--- src/rtl/core_pkg.sv ---
// Shared core definitions: datapath widths, reset vector, NOP encoding and the
// fetch-control state type used by the instruction-fetch stage.
package core_pkg;

    localparam int unsigned XLEN = 32;
    localparam int unsigned ILEN = 32;

    localparam logic [XLEN-1:0] RESET_VECTOR = 32'h0000_0000;
    localparam logic [ILEN-1:0] NOP_INST     = 32'h0000_0013;

    typedef enum logic [1:0] {
        FETCH_RUN,
        FETCH_TRAP,
        FETCH_HALT
    } fetch_state_e;

    function automatic logic is_misaligned(input logic [XLEN-1:0] addr);
        return addr[1:0] != 2'b00;
    endfunction

endpackage

--- src/rtl/if_fifo.sv ---
// Synchronous fetch queue: DEPTH entries (power of two), push/pop/flush,
// full/empty derived from read/write pointers carrying one extra wrap bit.
module if_fifo import core_pkg::*; #(
    parameter int unsigned DEPTH = 2,
    parameter int unsigned WIDTH = 64
) (
    input  logic             clk,
    input  logic             rst,
    input  logic             push_i,
    input  logic             pop_i,
    input  logic             flush_i,
    input  logic [WIDTH-1:0] wdata_i,
    output logic [WIDTH-1:0] rdata_o,
    output logic             full_o,
    output logic             empty_o
);

    localparam int unsigned AW = $clog2(DEPTH);

    logic [WIDTH-1:0] mem_q [DEPTH];
    logic [AW:0]      wr_ptr_q, wr_ptr_d;
    logic [AW:0]      rd_ptr_q, rd_ptr_d;

    always_comb begin
        wr_ptr_d = wr_ptr_q;
        rd_ptr_d = rd_ptr_q;
        if (flush_i) begin
            wr_ptr_d = '0;
            rd_ptr_d = '0;
        end else begin
            if (push_i) wr_ptr_d = wr_ptr_q + 1'b1;
            if (pop_i)  rd_ptr_d = rd_ptr_q + 1'b1;
        end
    end

    always_ff @(posedge clk) begin
        if (rst) begin
            wr_ptr_q <= '0;
            rd_ptr_q <= '0;
        end else begin
            wr_ptr_q <= wr_ptr_d;
            rd_ptr_q <= rd_ptr_d;
        end
    end

    // NOTE: storage is deliberately not reset; the pointers alone define which entries are valid.
    always_ff @(posedge clk) begin
        if (push_i && !flush_i) mem_q[wr_ptr_q[AW-1:0]] <= wdata_i;
    end

    assign rdata_o = mem_q[rd_ptr_q[AW-1:0]];
    assign empty_o = (wr_ptr_q == rd_ptr_q);
    assign full_o  = (wr_ptr_q[AW] != rd_ptr_q[AW]) &&
                     (wr_ptr_q[AW-1:0] == rd_ptr_q[AW-1:0]);

endmodule

--- src/rtl/if_stage.sv ---
// Instruction-fetch stage: PC register, fetch queue toward decode, redirects.
// Define IF_MISALIGN_TRAP_EN to turn misaligned redirects into a faulting entry.
module if_stage import core_pkg::*; #(
    parameter logic [31:0] RESET_PC = RESET_VECTOR,
    parameter int unsigned FQ_DEPTH = 2
) (
    input  logic            clk,
    input  logic            rst,
    output logic [XLEN-1:0] imem_addr,
    input  logic [ILEN-1:0] imem_inst,
    input  logic            redirect_valid,
    input  logic [XLEN-1:0] redirect_pc,
    output logic            id_valid,
    input  logic            id_ready,
    output logic [ILEN-1:0] id_inst,
    output logic [XLEN-1:0] id_pc,
    output logic            id_fault
);

`ifdef IF_MISALIGN_TRAP_EN
    localparam int unsigned ENTRY_W = XLEN + ILEN + 1;
`else
    localparam int unsigned ENTRY_W = XLEN + ILEN;
`endif

    logic [XLEN-1:0]    pc_q, pc_d;
    logic [XLEN-1:0]    redirect_tgt;
    logic               fetch_en;
    logic               advance;
    logic               fq_push, fq_pop, fq_full, fq_empty;
    logic [ENTRY_W-1:0] fq_wdata, fq_rdata;

    assign imem_addr = pc_q;
    assign id_valid  = !fq_empty;
    assign fq_pop    = id_valid && id_ready;
    // A full queue still accepts a push when decode drains the head this cycle.
    assign fq_push   = fetch_en && !redirect_valid && (!fq_full || fq_pop);

`ifdef IF_MISALIGN_TRAP_EN
    fetch_state_e state_q, state_d;

    assign redirect_tgt = redirect_pc;

    always_comb begin
        state_d  = state_q;
        fetch_en = 1'b1;
        advance  = 1'b1;
        fq_wdata = {1'b0, pc_q, imem_inst};
        unique case (state_q)
            FETCH_RUN: ;
            FETCH_TRAP: begin
                advance  = 1'b0;
                fq_wdata = {1'b1, pc_q, NOP_INST};
                if (!fq_full) state_d = FETCH_HALT;
            end
            FETCH_HALT: begin
                fetch_en = 1'b0;
                advance  = 1'b0;
            end
            default: state_d = FETCH_RUN;
        endcase
        if (redirect_valid) state_d = is_misaligned(redirect_pc) ? FETCH_TRAP : FETCH_RUN;
    end

    always_ff @(posedge clk) begin
        if (rst) state_q <= FETCH_RUN;
        else     state_q <= state_d;
    end

    assign id_fault = id_valid & fq_rdata[ENTRY_W-1];
`else
    assign redirect_tgt = redirect_pc & 32'hFFFF_FFFC;
    assign fetch_en     = 1'b1;
    assign advance      = 1'b1;
    assign fq_wdata     = {pc_q, imem_inst};
    assign id_fault     = 1'b0;
`endif

    always_comb begin
        pc_d = pc_q;
        if (redirect_valid)         pc_d = redirect_tgt;
        else if (fq_push && advance) pc_d = pc_q + 32'd4;
    end

    // NOTE: sequential state uses non-blocking assignments so every register samples pre-edge values.
    always_ff @(posedge clk) begin
        if (rst) pc_q <= RESET_PC;
        else     pc_q <= pc_d;
    end

    if_fifo #(
        .DEPTH (FQ_DEPTH),
        .WIDTH (ENTRY_W)
    ) u_fifo (
        .clk     (clk),
        .rst     (rst),
        .push_i  (fq_push),
        .pop_i   (fq_pop),
        .flush_i (redirect_valid),
        .wdata_i (fq_wdata),
        .rdata_o (fq_rdata),
        .full_o  (fq_full),
        .empty_o (fq_empty)
    );

    assign id_pc   = id_valid ? fq_rdata[ILEN +: XLEN] : '0;
    assign id_inst = id_valid ? fq_rdata[ILEN-1:0]     : '0;

endmodule

--- config.mk ---
export PLATFORM = ihp-sg13g2
export DESIGN_NAME = if_stage
export DESIGN_NICKNAME = d
export VERILOG_FILES = /design/src/rtl/core_pkg.sv /design/src/rtl/if_fifo.sv /design/src/rtl/if_stage.sv
export SDC_FILE = /design/constraint.sdc
export NUM_CORES = 1
export LEC_CHECK = 0
export ABC_AREA = 1
export ABC_CLOCK_PERIOD_IN_PS = 4300
export BUFFER_PORTS_ARGS = -buffer_cell sg13g2_buf_2
export CORE_UTILIZATION = 45
export DETAILED_ROUTE_END_ITERATION = 12
export GPL_ROUTABILITY_DRIVEN = 1
export MAX_ROUTING_LAYER = Metal4
export PLACE_DENSITY = 0.8
export SETUP_SLACK_MARGIN = 0.15
export SLEW_MARGIN = 20
export SYNTH_ARGS = -nofsm -noshare
export SYNTH_HDL_FRONTEND = slang
export SYNTH_SLANG_ARGS = --single-unit
--- constraint.sdc ---
create_clock -name clk -period 4.3 [get_ports clk]
set_clock_uncertainty 0.1 [all_clocks]
set_input_delay 0.215 -clock clk [delete_from_list [all_inputs] [get_ports clk]]
set_output_delay 0.215 -clock clk [all_outputs]
set_load 0.1 [all_outputs]
--- ihp-sg13g2_excerpts/config.mk ---
# From ihp-sg13g2/config.mk (excerpt)
# A value set with ?= is a default, which the design's own settings replace.
export DONT_USE_CELLS += \
sg13g2_lgcp_1 \
sg13g2_sighold \
sg13g2_slgcp_1 \
sg13g2_dfrbp_2
export IO_PLACER_V ?= Metal2
export IO_PLACER_H ?= Metal3
export CORE_MARGIN ?= 17.5
export PLACE_DENSITY ?= 0.65
export MIN_ROUTING_LAYER    ?= Metal2
export MAX_ROUTING_LAYER    ?= Metal5
--- ihp-sg13g2_excerpts/tech.lef ---
# From ihp-sg13g2/lef/sg13g2_tech.lef (excerpt)
LAYER Metal2
  TYPE ROUTING ;
  DIRECTION VERTICAL ;
  PITCH 0.48 ;
  WIDTH 0.20 ;
END Metal2
LAYER Metal3
  TYPE ROUTING ;
  DIRECTION HORIZONTAL ;
  PITCH 0.42 ;
  WIDTH 0.20 ;
END Metal3
LAYER Metal4
  TYPE ROUTING ;
  DIRECTION VERTICAL ;
  PITCH 0.48 ;
  WIDTH 0.20 ;
END Metal4
LAYER Metal5
  TYPE ROUTING ;
  DIRECTION HORIZONTAL ;
  PITCH 0.42 ;
  WIDTH 0.20 ;
END Metal5
# From ihp-sg13g2/lef/sg13g2_stdcell.lef (excerpt)
SITE CoreSite
  CLASS CORE ;
  SIZE 0.48 BY 3.78 ;
END CoreSite
--- ihp-sg13g2_excerpts/setRC.tcl ---
# From ihp-sg13g2/setRC.tcl (excerpt)
# kohm/um and pF/um, for estimates until the routed wires are extracted.
set_layer_rc -layer Metal2 -resistance 2.53519E-03 -capacitance 1.69121E-04
set_layer_rc -layer Metal3 -resistance 1.54329E-03 -capacitance 1.82832E-04
set_layer_rc -layer Metal4 -resistance 6.31424E-04 -capacitance 1.66454E-04
set_layer_rc -layer Metal5 -resistance 6.84051E-04 -capacitance 8.57431E-05
set_wire_rc -signal -resistance 2.07259E-03 -capacitance 1.73072E-04
set_wire_rc -clock -resistance 2.48603E-03 -capacitance 1.44812E-04
--- ihp-sg13g2_excerpts/cells.lib ---
/* An excerpt, not the whole library; the values are those that the flow read. It holds, for a
   selection of cell families, the type with the most total area after synthesis of run 1. It also
   covers part of the worst setup path after synthesis of run 1. Delay tables are given for some
   arcs of that path, cut to the rows and columns near its slews and loads. Everything else is left
   out. */
/* ihp-sg13g2/lib/sg13g2_stdcell_typ_1p20V_25C.lib */
library (sg13g2_stdcell_typ_1p20V_25C) {
  delay_model : table_lookup;
  capacitive_load_unit (1,pf);
  leakage_power_unit : "1pW";
  time_unit : "1ns";
  voltage_unit : "1V";
  input_threshold_pct_fall : 50;
  input_threshold_pct_rise : 50;
  nom_temperature : 25;
  nom_voltage : 1.2;
  output_threshold_pct_fall : 50;
  output_threshold_pct_rise : 50;
  slew_lower_threshold_pct_fall : 20;
  slew_lower_threshold_pct_rise : 20;
  slew_upper_threshold_pct_fall : 80;
  slew_upper_threshold_pct_rise : 80;
  operating_conditions (sg13g2_stdcell_typ_1p20V_25C) {
    process : 1;
    temperature : 25;
    voltage : 1.2;
  }
  lu_table_template (TIMING_DELAY_7x7ds1) {
    variable_1 : input_net_transition;
    variable_2 : total_output_net_capacitance;
  }
  cell (sg13g2_a21oi_1) {
    area : 9.072;
    cell_leakage_power : 114.477;
    pin (Y) {
      direction : "output";
      function : "!((A1*A2)+B1)";
      max_capacitance : 0.3;
    }
    pin (A1) {
      direction : "input";
      capacitance : 0.00301392;
    }
    pin (A2) {
      direction : "input";
      capacitance : 0.00304949;
    }
    pin (B1) {
      direction : "input";
      capacitance : 0.00287829;
    }
  }
  cell (sg13g2_a21oi_2) {
    area : 14.5152;
    pin (Y) {
      direction : "output";
      function : "!((A1*A2)+B1)";
      max_capacitance : 0.6;
      timing () {
        related_pin : "A1";
        timing_sense : negative_unate;
        timing_type : combinational;
        cell_fall (TIMING_DELAY_7x7ds1) {
          index_1 ("0.0186, 0.0966");
          index_2 ("0.001, 0.0468");
          values ( \
            "0.0360945, 0.133629", \
            "0.0637239, 0.17566" \
          );
        }
      }
    }
    pin (A1) {
      direction : "input";
      capacitance : 0.00581304;
    }
    pin (A2) {
      direction : "input";
      capacitance : 0.00608028;
    }
    pin (B1) {
      direction : "input";
      capacitance : 0.00564011;
    }
  }
  cell (sg13g2_dfrbpq_1) {
    area : 48.9888;
    cell_leakage_power : 510.516;
    pin (Q) {
      direction : "output";
      function : "IQ";
      max_capacitance : 0.3;
      timing () {
        related_pin : "CLK";
        timing_sense : non_unate;
        timing_type : rising_edge;
        cell_rise (TIMING_DELAY_7x7ds1) {
          index_1 ("0.0186, 0.0966, 0.174");
          index_2 ("0.108, 0.18");
          values ( \
            "0.456284, 0.655461", \
            "0.494267, 0.693571", \
            "0.519756, 0.718981" \
          );
        }
      }
    }
    pin (CLK) {
      direction : "input";
      capacitance : 0.00276968;
    }
    pin (D) {
      direction : "input";
      capacitance : 0.00141962;
    }
    pin (RESET_B) {
      direction : "input";
      capacitance : 0.00508666;
    }
    ff (IQ,IQN) {
      clear : "RESET_B'";
      clocked_on : "CLK";
      next_state : "D";
    }
  }
  cell (sg13g2_nand2_1) {
    area : 7.2576;
    cell_leakage_power : 81.2456;
    pin (Y) {
      direction : "output";
      function : "!(A*B)";
      max_capacitance : 0.3;
      timing () {
        related_pin : "A";
        timing_sense : negative_unate;
        timing_type : combinational;
        cell_rise (TIMING_DELAY_7x7ds1) {
          index_1 ("0.0186, 0.0966, 0.174");
          index_2 ("0.001, 0.0234, 0.039");
          values ( \
            "0.022718, 0.0868603, 0.130096", \
            "0.0437056, 0.129513, 0.174291", \
            "0.0541793, 0.163308, 0.213434" \
          );
        }
      }
    }
    pin (A) {
      direction : "input";
      capacitance : 0.00288593;
    }
    pin (B) {
      direction : "input";
      capacitance : 0.00297812;
    }
  }
  cell (sg13g2_nand2_2) {
    area : 10.8864;
    pin (Y) {
      direction : "output";
      function : "!(A*B)";
      max_capacitance : 0.6;
      timing () {
        related_pin : "B";
        timing_sense : negative_unate;
        timing_type : combinational;
        cell_fall (TIMING_DELAY_7x7ds1) {
          index_1 ("0.174, 0.3294, 0.6408, 1.263");
          index_2 ("0.001, 0.0468");
          values ( \
            "0.0707263, 0.201703", \
            "0.0874377, 0.253501", \
            "0.109149, 0.33448", \
            "0.141235, 0.454795" \
          );
        }
      }
    }
    pin (A) {
      direction : "input";
      capacitance : 0.00559162;
    }
    pin (B) {
      direction : "input";
      capacitance : 0.00571313;
    }
  }
  cell (sg13g2_nor2_1) {
    area : 7.2576;
    cell_leakage_power : 82.9235;
    pin (Y) {
      direction : "output";
      function : "!(A+B)";
      max_capacitance : 0.3;
    }
    pin (A) {
      direction : "input";
      capacitance : 0.00304068;
    }
    pin (B) {
      direction : "input";
      capacitance : 0.00291906;
    }
  }
  cell (sg13g2_nor3_2) {
    area : 16.3296;
    pin (Y) {
      direction : "output";
      function : "!(A+B+C)";
      max_capacitance : 0.6;
      timing () {
        related_pin : "C";
        timing_sense : negative_unate;
        timing_type : combinational;
        cell_rise (TIMING_DELAY_7x7ds1) {
          index_1 ("0.0966, 0.174, 0.3294");
          index_2 ("0.001, 0.0468, 0.078");
          values ( \
            "0.0695274, 0.282839, 0.420789", \
            "0.0837911, 0.313448, 0.451341", \
            "0.103388, 0.372808, 0.514885" \
          );
        }
      }
    }
    pin (A) {
      direction : "input";
      capacitance : 0.00575969;
    }
    pin (B) {
      direction : "input";
      capacitance : 0.0057518;
    }
    pin (C) {
      direction : "input";
      capacitance : 0.00557185;
    }
  }
  cell (sg13g2_o21ai_1) {
    area : 9.072;
    cell_leakage_power : 126.64;
    pin (Y) {
      direction : "output";
      function : "!((A1+A2)*B1)";
      max_capacitance : 0.3;
    }
    pin (A1) {
      direction : "input";
      capacitance : 0.00337155;
    }
    pin (A2) {
      direction : "input";
      capacitance : 0.0033406;
    }
    pin (B1) {
      direction : "input";
      capacitance : 0.00320963;
    }
  }
}
# == Cells and area after synthesis of run 1, for the excerpt's cell types ==
# synth_cell_usage
cell_type,n,area_um2
dfrbpq_1,159,7789.2
a21oi_1,155,1406.2
nor2_1,142,1030.6
nand2_1,97,704.0
o21ai_1,71,644.1
nor3_2,6,98.0
nand2_2,2,21.8
a21oi_2,1,14.5
types not in the excerpt (19),283,2323.3
all cells,916,14031.7

# == Slew, load and delay along the worst setup path after synthesis of run 1 ==
# OpenSTA, ideal clock, no wires.
# synth_path_start
path_kind,reg2reg
launch_clk_at_ns,0.0000
# synth_arcs
cell_type,arc,edges,input_transition_ns,load_cap_pF,arc_delay_ns
dfrbpq_1,CLK -> Q,rise -> rise,0.0000,0.1120,0.4584
nand2_2,B -> Y,rise -> fall,0.4585,0.0165,0.1611
nor3_2,C -> Y,fall -> rise,0.1242,0.0111,0.1229
nand4_1,A -> Y,rise -> fall,0.1189,0.0140,0.1991
nor3_2,C -> Y,fall -> rise,0.2376,0.0058,0.1177
nand4_1,A -> Y,rise -> fall,0.1045,0.0143,0.1966
nor3_2,C -> Y,fall -> rise,0.2389,0.0058,0.1179
nand4_1,A -> Y,rise -> fall,0.1046,0.0140,0.1941
nor3_2,C -> Y,fall -> rise,0.2358,0.0117,0.1487
nand4_1,A -> Y,rise -> fall,0.1375,0.0140,0.2056
nor3_2,C -> Y,fall -> rise,0.2394,0.0088,0.1338
nand3_1,A -> Y,rise -> fall,0.1215,0.0140,0.1638
nor3_2,C -> Y,fall -> rise,0.1919,0.0115,0.1398
nand2_2,A -> Y,rise -> fall,0.1307,0.0058,0.0675
nand2_1,A -> Y,fall -> rise,0.0808,0.0029,0.0464
nand3_1,A -> Y,rise -> fall,0.0769,0.0028,0.0749
nand2_1,A -> Y,fall -> rise,0.0586,0.0058,0.0494
a21oi_2,A1 -> Y,rise -> fall,0.0412,0.0014,0.0450
# synth_path_end
arrival_time_ns,2.6431
required_time_ns,4.0739
setup_slack_ns,1.4309

==> key figures, run 1 <==
Floorplan
  – Core area: ~0.031 mm²
  – # IOs: about 170
  – Die W: 212 µm
  – Initial Util: 0.458
  – Die area: around 0.045 mm²
  – Die Height: 212 µm
  – Row count: 46
  – Well Taps: 0

Pwr
  – Comb pwr share: 0.129
  – NetSw: 0.948 mW
  – Leak pwr: 848 nW
  – Max VDD drop: 3.46 mV
  – Clock group share of total power: 0.357
  – Internal cell power: 3.51 mW
  – Overall Power: between 4 and 5 mW
  – P per Cell Area: 232 mW/mm²
  – Switching share of power: 0.213
  – Reg power frac: 0.514

Detailed routing
  – Vias per cell: ~5
  – Metal2 wire length: 15.6 mm
  – WL final: 28.9 mm
  – DR WL/cell: about 21 µm
  – Metal4 WL: 311 µm
  – Iteration-0 DRC Markers: between 200 and 250
  – Vias: around 7,000
  – DR WL Metal3: 13.0 mm
  – Antenna Violating Nets Remaining: 0
  – # DRC: 0
  – Drt first pass iters: 4

Critical path
  – Critical path class: reg2reg
  – Req. time, crit path: 4.44 ns
  – Slowest CP cell: nand4_1
  – Critical path arrival: 3.23 ns
  – Worst-case reg-to-reg path depth: 16
  – Max incr delay on CP: a little over 0.3 ns
  – Critical Path Sink Type: flip-flop
  – Crit-path max FO: 4
  – CP cell instances: nand2_2 > nor3_2 > nand4_1 > nor3_2 > nand4_1 > nor3_2 > nand4_1 > nor3_2 > nand4_1 > nor3_2 > nand3_1 > nor3_2 > nand3_1 > nand3_1 > nand2_1 > a21oi_2
  – Most common cell on crit path: nor3_2
  – Crit path launch type: flip-flop

Worst hold path
  – Hold Path Cell Cnt: 3
  – Hold/Removal Path Class: in2reg

Yosys
  – Area contributors post-synth: dfrbpq_1 56%, a21oi_1 10%, nor2_1 7.3%
  – Netlist cell types: 27
  – Synth area leader: dfrbpq_1
  – Register bit total from synthesis: roughly 160
  – Synthesis Warnings: 1
  – Mapped Cells: 916
  – Register area share after synthesis: 0.555
  – Synth Cell Area: 0.0140 mm²
  – Area fraction of the dominant cell type after synthesis: 0.555
  – Avg Cell Area, Syn: approximately 15 µm²

Global route
  – Vias in the first global route: 7,420
  – Initial antenna violation count: 0
  – First-pass GRT wire length: between 40 and 50 mm
  – Total GRT Usage: 0.121
  – Largest net degree at the start of global routing: 17
  – Total global routing overflow: 0

Layout
  – Post-route cell area: 0.0192 mm²
  – FILL cells: roughly 1,500
  – Fin cells: 1,367
  – Net count, final: around 1,400
  – Layout Utilization: 0.628
  – P&R area growth vs syn: 37.0%
  – Multi-input gate area: 0.00521 mm²
  – Most frequent cells in the layout: 159 x dfrbpq_1, 159 x tiehi, 158 x buf_2
  – Fraction of layout cells with a size suffix above 1: 0.160
  – # diodes: 0
  – Sequential Area: 0.00779 mm²

Timing
  – Max Fclk: around 320 MHz
  – Final hold vios: 0
  – TNS Setup: 0 ns
  – Shortest period the worst path allows: 3.08 ns
  – Final setup viols: 0
  – Slew Limit Fails: 0
  – Final Cycle Share: 0.717
  – Post-route setup slack: 1.22 ns
  – Hold_ws: 0.0309 ns
  – Max_slew headroom: 0.874
  – RSZ-0062 raised after global routing: false
  – Max-fanout violation count: 1
  – Worst slew pin tran: 0.316 ns

Clocking
  – Clk buf depth: 3
  – Postcts setup bufs: 0
  – Post-CTS Resized: 0
  – CTS buffer count: 49
  – Clock transition at path regs: roughly 0.030 ns
  – H-tree depth: 5
  – CTS tree: done
  – Clock Sinks: 159
  – Clk root buf: buf_8
  – Worst skew pair latency: 0.37 ns
  – Hold_buf cts: 62

Place
  – DP HPWL: 21.6 mm
  – Routability cong.: approximately 0.67
  – DP Area: 0.0167 mm²
  – Pre-CTS setup slack: 1.36 ns
  – Inst Count DP: 1,255
  – Port bufs: around 160

Run status
  – Failing checks: max-fanout violations
  – Status: complete, but fails checks

Flow run
  – Max-cap viol count: 0
registers in the layout, indices dropped and copies added, names as in the netlist, named ones only:
signal           flops
imem_addr           30
u_fifo.mem_q       124
u_fifo.rd_ptr_q      2
u_fifo.wr_ptr_q      2
final timing paths:
path	startpoint	endpoint	slack (ns)
worst max-delay path	imem_addr[3]	imem_addr[31]	1.22
worst min-delay path	redirect_pc[21]	imem_addr[21]	0.03
worst max register to register	imem_addr[3]	imem_addr[31]	1.22
worst min register to register	u_fifo.mem_q[0][36]	u_fifo.mem_q[0][36]	0.18
power by group through the flow:
stage / clock, mW / combinational, mW / sequential [mW]
6_report: 1.59 / 0.574 / 2.29
5_1_grt: 1.69 / 0.627 / 2.30
4_1_cts: 1.62 / 0.573 / 2.29
3_5_place_dp: 0 / 0.535 / 2.30
3_3_place_gp: 0 / 0.523 / 2.30
2_1_floorplan: 0 / 0.362 / 2.34
worst max-delay path, delay by kind of cell, from the launching register on:
kind,cells,cell delay [ns]
simple gates,15,2.59
flops,1,0.22
compound gates,1,0.06
Yosys cell counts:
master and number:
buf_1 60, nor2b_1 63, nor3_1 2, a22oi_1 24, nor3_2 6, and3_1 1, tiehi 1, a21oi_1 155
buf_8 3, inv_8 1, o21ai_1 71, buf_4 2, a221oi_1 2, nor2_1 142, inv_1 81, and2_1 1
a21oi_2 1, nand4_1 4, dfrbpq_1 159, dlygate4sd2_1 1, nand2b_1 1, nand2_2 2, tielo 1, xnor2_1 6
nand2_1 97, nand3_1 27, inv_2 2
kinds of logic (layout without fill, tap and decap cells):
logic type / Yosys count / count (layout) / synth area share
simple gates: 346 / 346 / 0.197
compound gates: 253 / 253 / 0.168
flops: 159 / 159 / 0.555
buf+inv: 150 / 439 / 0.0729
xor+xnor: 6 / 6 / 0.00621
other cells: 2 / 164 / 0.00103
cell type report:
cell class,instances,share of cell area
timing repair buffer,305,0.159
multi-input combinational,605,0.271
sequential,159,0.405
clock buffer,49,0.0782
inverter,84,0.0246
clock inverter,1,0.000283
tie,164,0.0619
routing by layer:
layer | vias to the layer above | part of all wire | GRT usage
Metal5 | - | 0 | -
Metal1 | 3859 | - | -
Metal2 | 3063 | 0.54 | 0.215
Metal4 | 0 | 0.011 | 0.000395
Metal3 | 62 | 0.45 | 0.140
Note: power is estimated with default switching activity, not from simulation.
==> inputs of run 2 (changes only) <==
--- a/config.mk
+++ b/config.mk
@@ -6,13 +6,13 @@
 export NUM_CORES = 1
 export LEC_CHECK = 0
 export ABC_AREA = 1
-export ABC_CLOCK_PERIOD_IN_PS = 4300
+export ABC_CLOCK_PERIOD_IN_PS = 2500
 export BUFFER_PORTS_ARGS = -buffer_cell sg13g2_buf_2
 export CORE_UTILIZATION = 45
 export DETAILED_ROUTE_END_ITERATION = 12
 export GPL_ROUTABILITY_DRIVEN = 1
 export MAX_ROUTING_LAYER = Metal4
-export PLACE_DENSITY = 0.8
+export PLACE_DENSITY = 0.83
 export SETUP_SLACK_MARGIN = 0.15
 export SLEW_MARGIN = 20
 export SYNTH_ARGS = -nofsm -noshare
==> constraint.sdc (replaced) <==
create_clock -name clk -period 2.5 [get_ports clk]
set_clock_uncertainty 0.1 [all_clocks]
set_input_delay 0.125 -clock clk [delete_from_list [all_inputs] [get_ports clk]]
set_output_delay 0.125 -clock clk [all_outputs]
set_load 0.1 [all_outputs]
==> run 2 against run 1 <==
- the run still ends with max-fanout violations unresolved
- routed wire length grew 4.9%
- critical endpoint unchanged
- combinational power grew 76%
- sequential share of layout area shrank 0.90 points
==> key figures, run 2 (synthesized netlist as in run 1, its figures left out) <==
Critical path
  – FF-to-FF setup slack: 0.15 ns
  – Worst path buffer plus inverter count: 0
  – CP cell instances: nand2_2 > nor3_2 > nand4_1 > nor3_2 > nand4_1 > nor3_2 > nand4_1 > nor3_2 > nand4_1 > nor3_2 > nand3_1 > nor3_2 > nand3_1 > nand3_1 > nand2_1 > a21oi_2
  – Req. time, crit path: 2.64 ns
  – Max incr delay on CP: ~0.2 ns
  – Critical path class: reg2reg
  – Slowest CP cell: dfrbpq_2
  – Critical path arrival: roughly 2.5 ns
  – Crit path launch type: flip-flop
  – Critical Path Sink Type: flip-flop
  – Family with the most delay on the worst path: simple AND/OR/NAND/NOR gates
  – Crit-path max FO: 4
  – Most common cell on crit path: nor3_2

Timing
  – Slew Limit Fails: 0
  – Shortest period the worst path allows: 2.35 ns
  – Worst slew pin tran: 0.281 ns
  – RSZ-0062 raised after global routing: true
  – Final setup viols: 0
  – TNS Setup: 0 ns
  – Post-route setup slack: 0.151 ns
  – Max-fanout violation count: 1
  – Final Cycle Share: 0.939
  – Final hold vios: 0
  – Max_slew headroom: 0.888
  – Max Fclk: 426 MHz

Place
  – Inst Count DP: 1,274
  – Pre-CTS setup slack: between 0.1 and 0.15 ns
  – Port bufs: 158
  – DP HPWL: 21.9 mm
  – Routability cong.: 0.674

Clocking
  – Clk root buf: buf_8
  – Worst skew pair latency: about 0.37 ns
  – Clk buf depth: 3
  – CTS buffer count: 49
  – H-tree depth: 5
  – CTS tree: done
  – Clock transition at path regs: 0.03 ns
  – Clock Sinks: 159

Detailed routing
  – Vias: 7,227
  – Drt first pass iters: 4
  – # DRC: 0
  – Vias per cell: roughly 5
  – Iteration-0 DRC Markers: about 270
  – DR WL/cell: 21.6 µm
  – WL final: 30.4 mm
  – Antenna Violating Nets Remaining: 0

Layout
  – P&R area growth vs syn: 40.3%
  – Commonest non-fill, non-tap cell in the layout: buf_2
  – # diodes: 0
  – Most frequent cells in the layout: 163 x buf_2, 159 x tiehi, 155 x a21oi_1, 155 x dfrbpq_1, 141 x nor2_1
  – Fin cells: between 1,000 and 1,500
  – Largest register FFs: 124
  – Net count, final: between 1,000 and 1,500
  – Fraction of layout cells with a size suffix above 1: 0.170

Pwr
  – P per Cell Area: approximately 400 mW/mm²
  – Max VDD drop: about 6 mV
  – Leak pwr: 833 nW

Global route
  – First-pass GRT wire length: 47.4 mm
  – Total GRT Usage: 0.124
  – Initial antenna violation count: 0
  – Vias in the first global route: 7,394
  – Total global routing overflow: 0
  – Largest net degree at the start of global routing: 17

Run status
  – Failing checks: max-fanout violations
  – Status: complete, but fails checks

Floorplan
  – Die area: 0.0448 mm²
  – Well Taps: 0
  – Die Height: 212 µm
  – Initial Util: 0.458
  – # IOs: roughly 170
  – Core area: 0.0306 mm²
  – Die W: 212 µm
  – Row count: 46

Worst hold path
  – Hold/Removal Path Class: reg2reg

Flow run
  – Max-cap viol count: 0
run 2: changes by cell type in the layout (fill, tap and decap cells not counted), sizes merged:
cell         previous run  this run
buf                   292       325
dlygate4sd3            62        69
run 2: final cells by class:
cell class,count,area [µm²]
clock inverters,1,5.44
multi-input cells,605,5220
inverters,84,475
flip-flops and latches,159,7800
tie cells,164,1190
repair buffers,343,3480
fillers,1494,10900
clock buffers,51,1520
run 2: where the power goes:
group          switching [mW]  internal (mW)
combinational           0.683          0.328
clock                   0.843           1.91
sequential              0.120           3.83
run 2: worst paths after layout:
kind | cells after the start | end | from
worst max-delay path | 16 | imem_addr[31] | imem_addr[3]
worst min-delay path | 2 | u_fifo.mem_q[0][61] | u_fifo.mem_q[0][61]
worst max register to register | 16 | imem_addr[31] | imem_addr[3]
worst min register to register | 2 | u_fifo.mem_q[0][61] | u_fifo.mem_q[0][61]
run 2: worst reg2reg max path, stage delays in order (launching register included):
cell      delay [ns]
dfrbpq_2        0.20
nand2_2         0.09
nor3_2          0.10
nand4_1         0.16
nor3_2          0.12
nand4_1         0.16
nor3_2          0.12
nand4_1         0.17
nor3_2          0.12
nand4_1         0.17
nor3_2          0.12
nand3_1         0.15
nor3_2          0.14
nand3_1         0.11
nand3_1         0.06
nand2_1         0.06
a21oi_2         0.06
run 2: timing repair:
item | CTS | global route
setup buffers | 2 | 10
hold buffers | 69 | 0
endpoints found under the hold margin | 99 | 0
cloned | 0 | 0
endpoints found under the setup margin | 2 | 5
pin swaps | 1 | 3
resized for setup | 0 | 7
run 2: routing by layer:
layer,part of all wire,GRT usage,wire length (µm),vias up
Metal5,0,-,0,-
Metal2,0.54,0.224,16500,3186
Metal3,0.44,0.141,13400,114
Metal4,0.015,0.000791,458,0
Metal1,-,-,-,3927
run 2: per-stage QoR:
stage / hold slack, ns / cell area (µm²) / utilization / power (mW)
2_1_floorplan: 0.139 / 15200 / - / 4.64
3_3_place_gp: 0.160 / 16900 / 0.553 / 4.87
3_5_place_dp: 0.160 / 16900 / 0.553 / 4.90
4_1_cts: 0.187 / 19600 / 0.640 / 7.74
5_1_grt: 0.181 / 19700 / 0.643 / 7.98
6_report: 0.185 / 19700 / 0.643 / 7.71
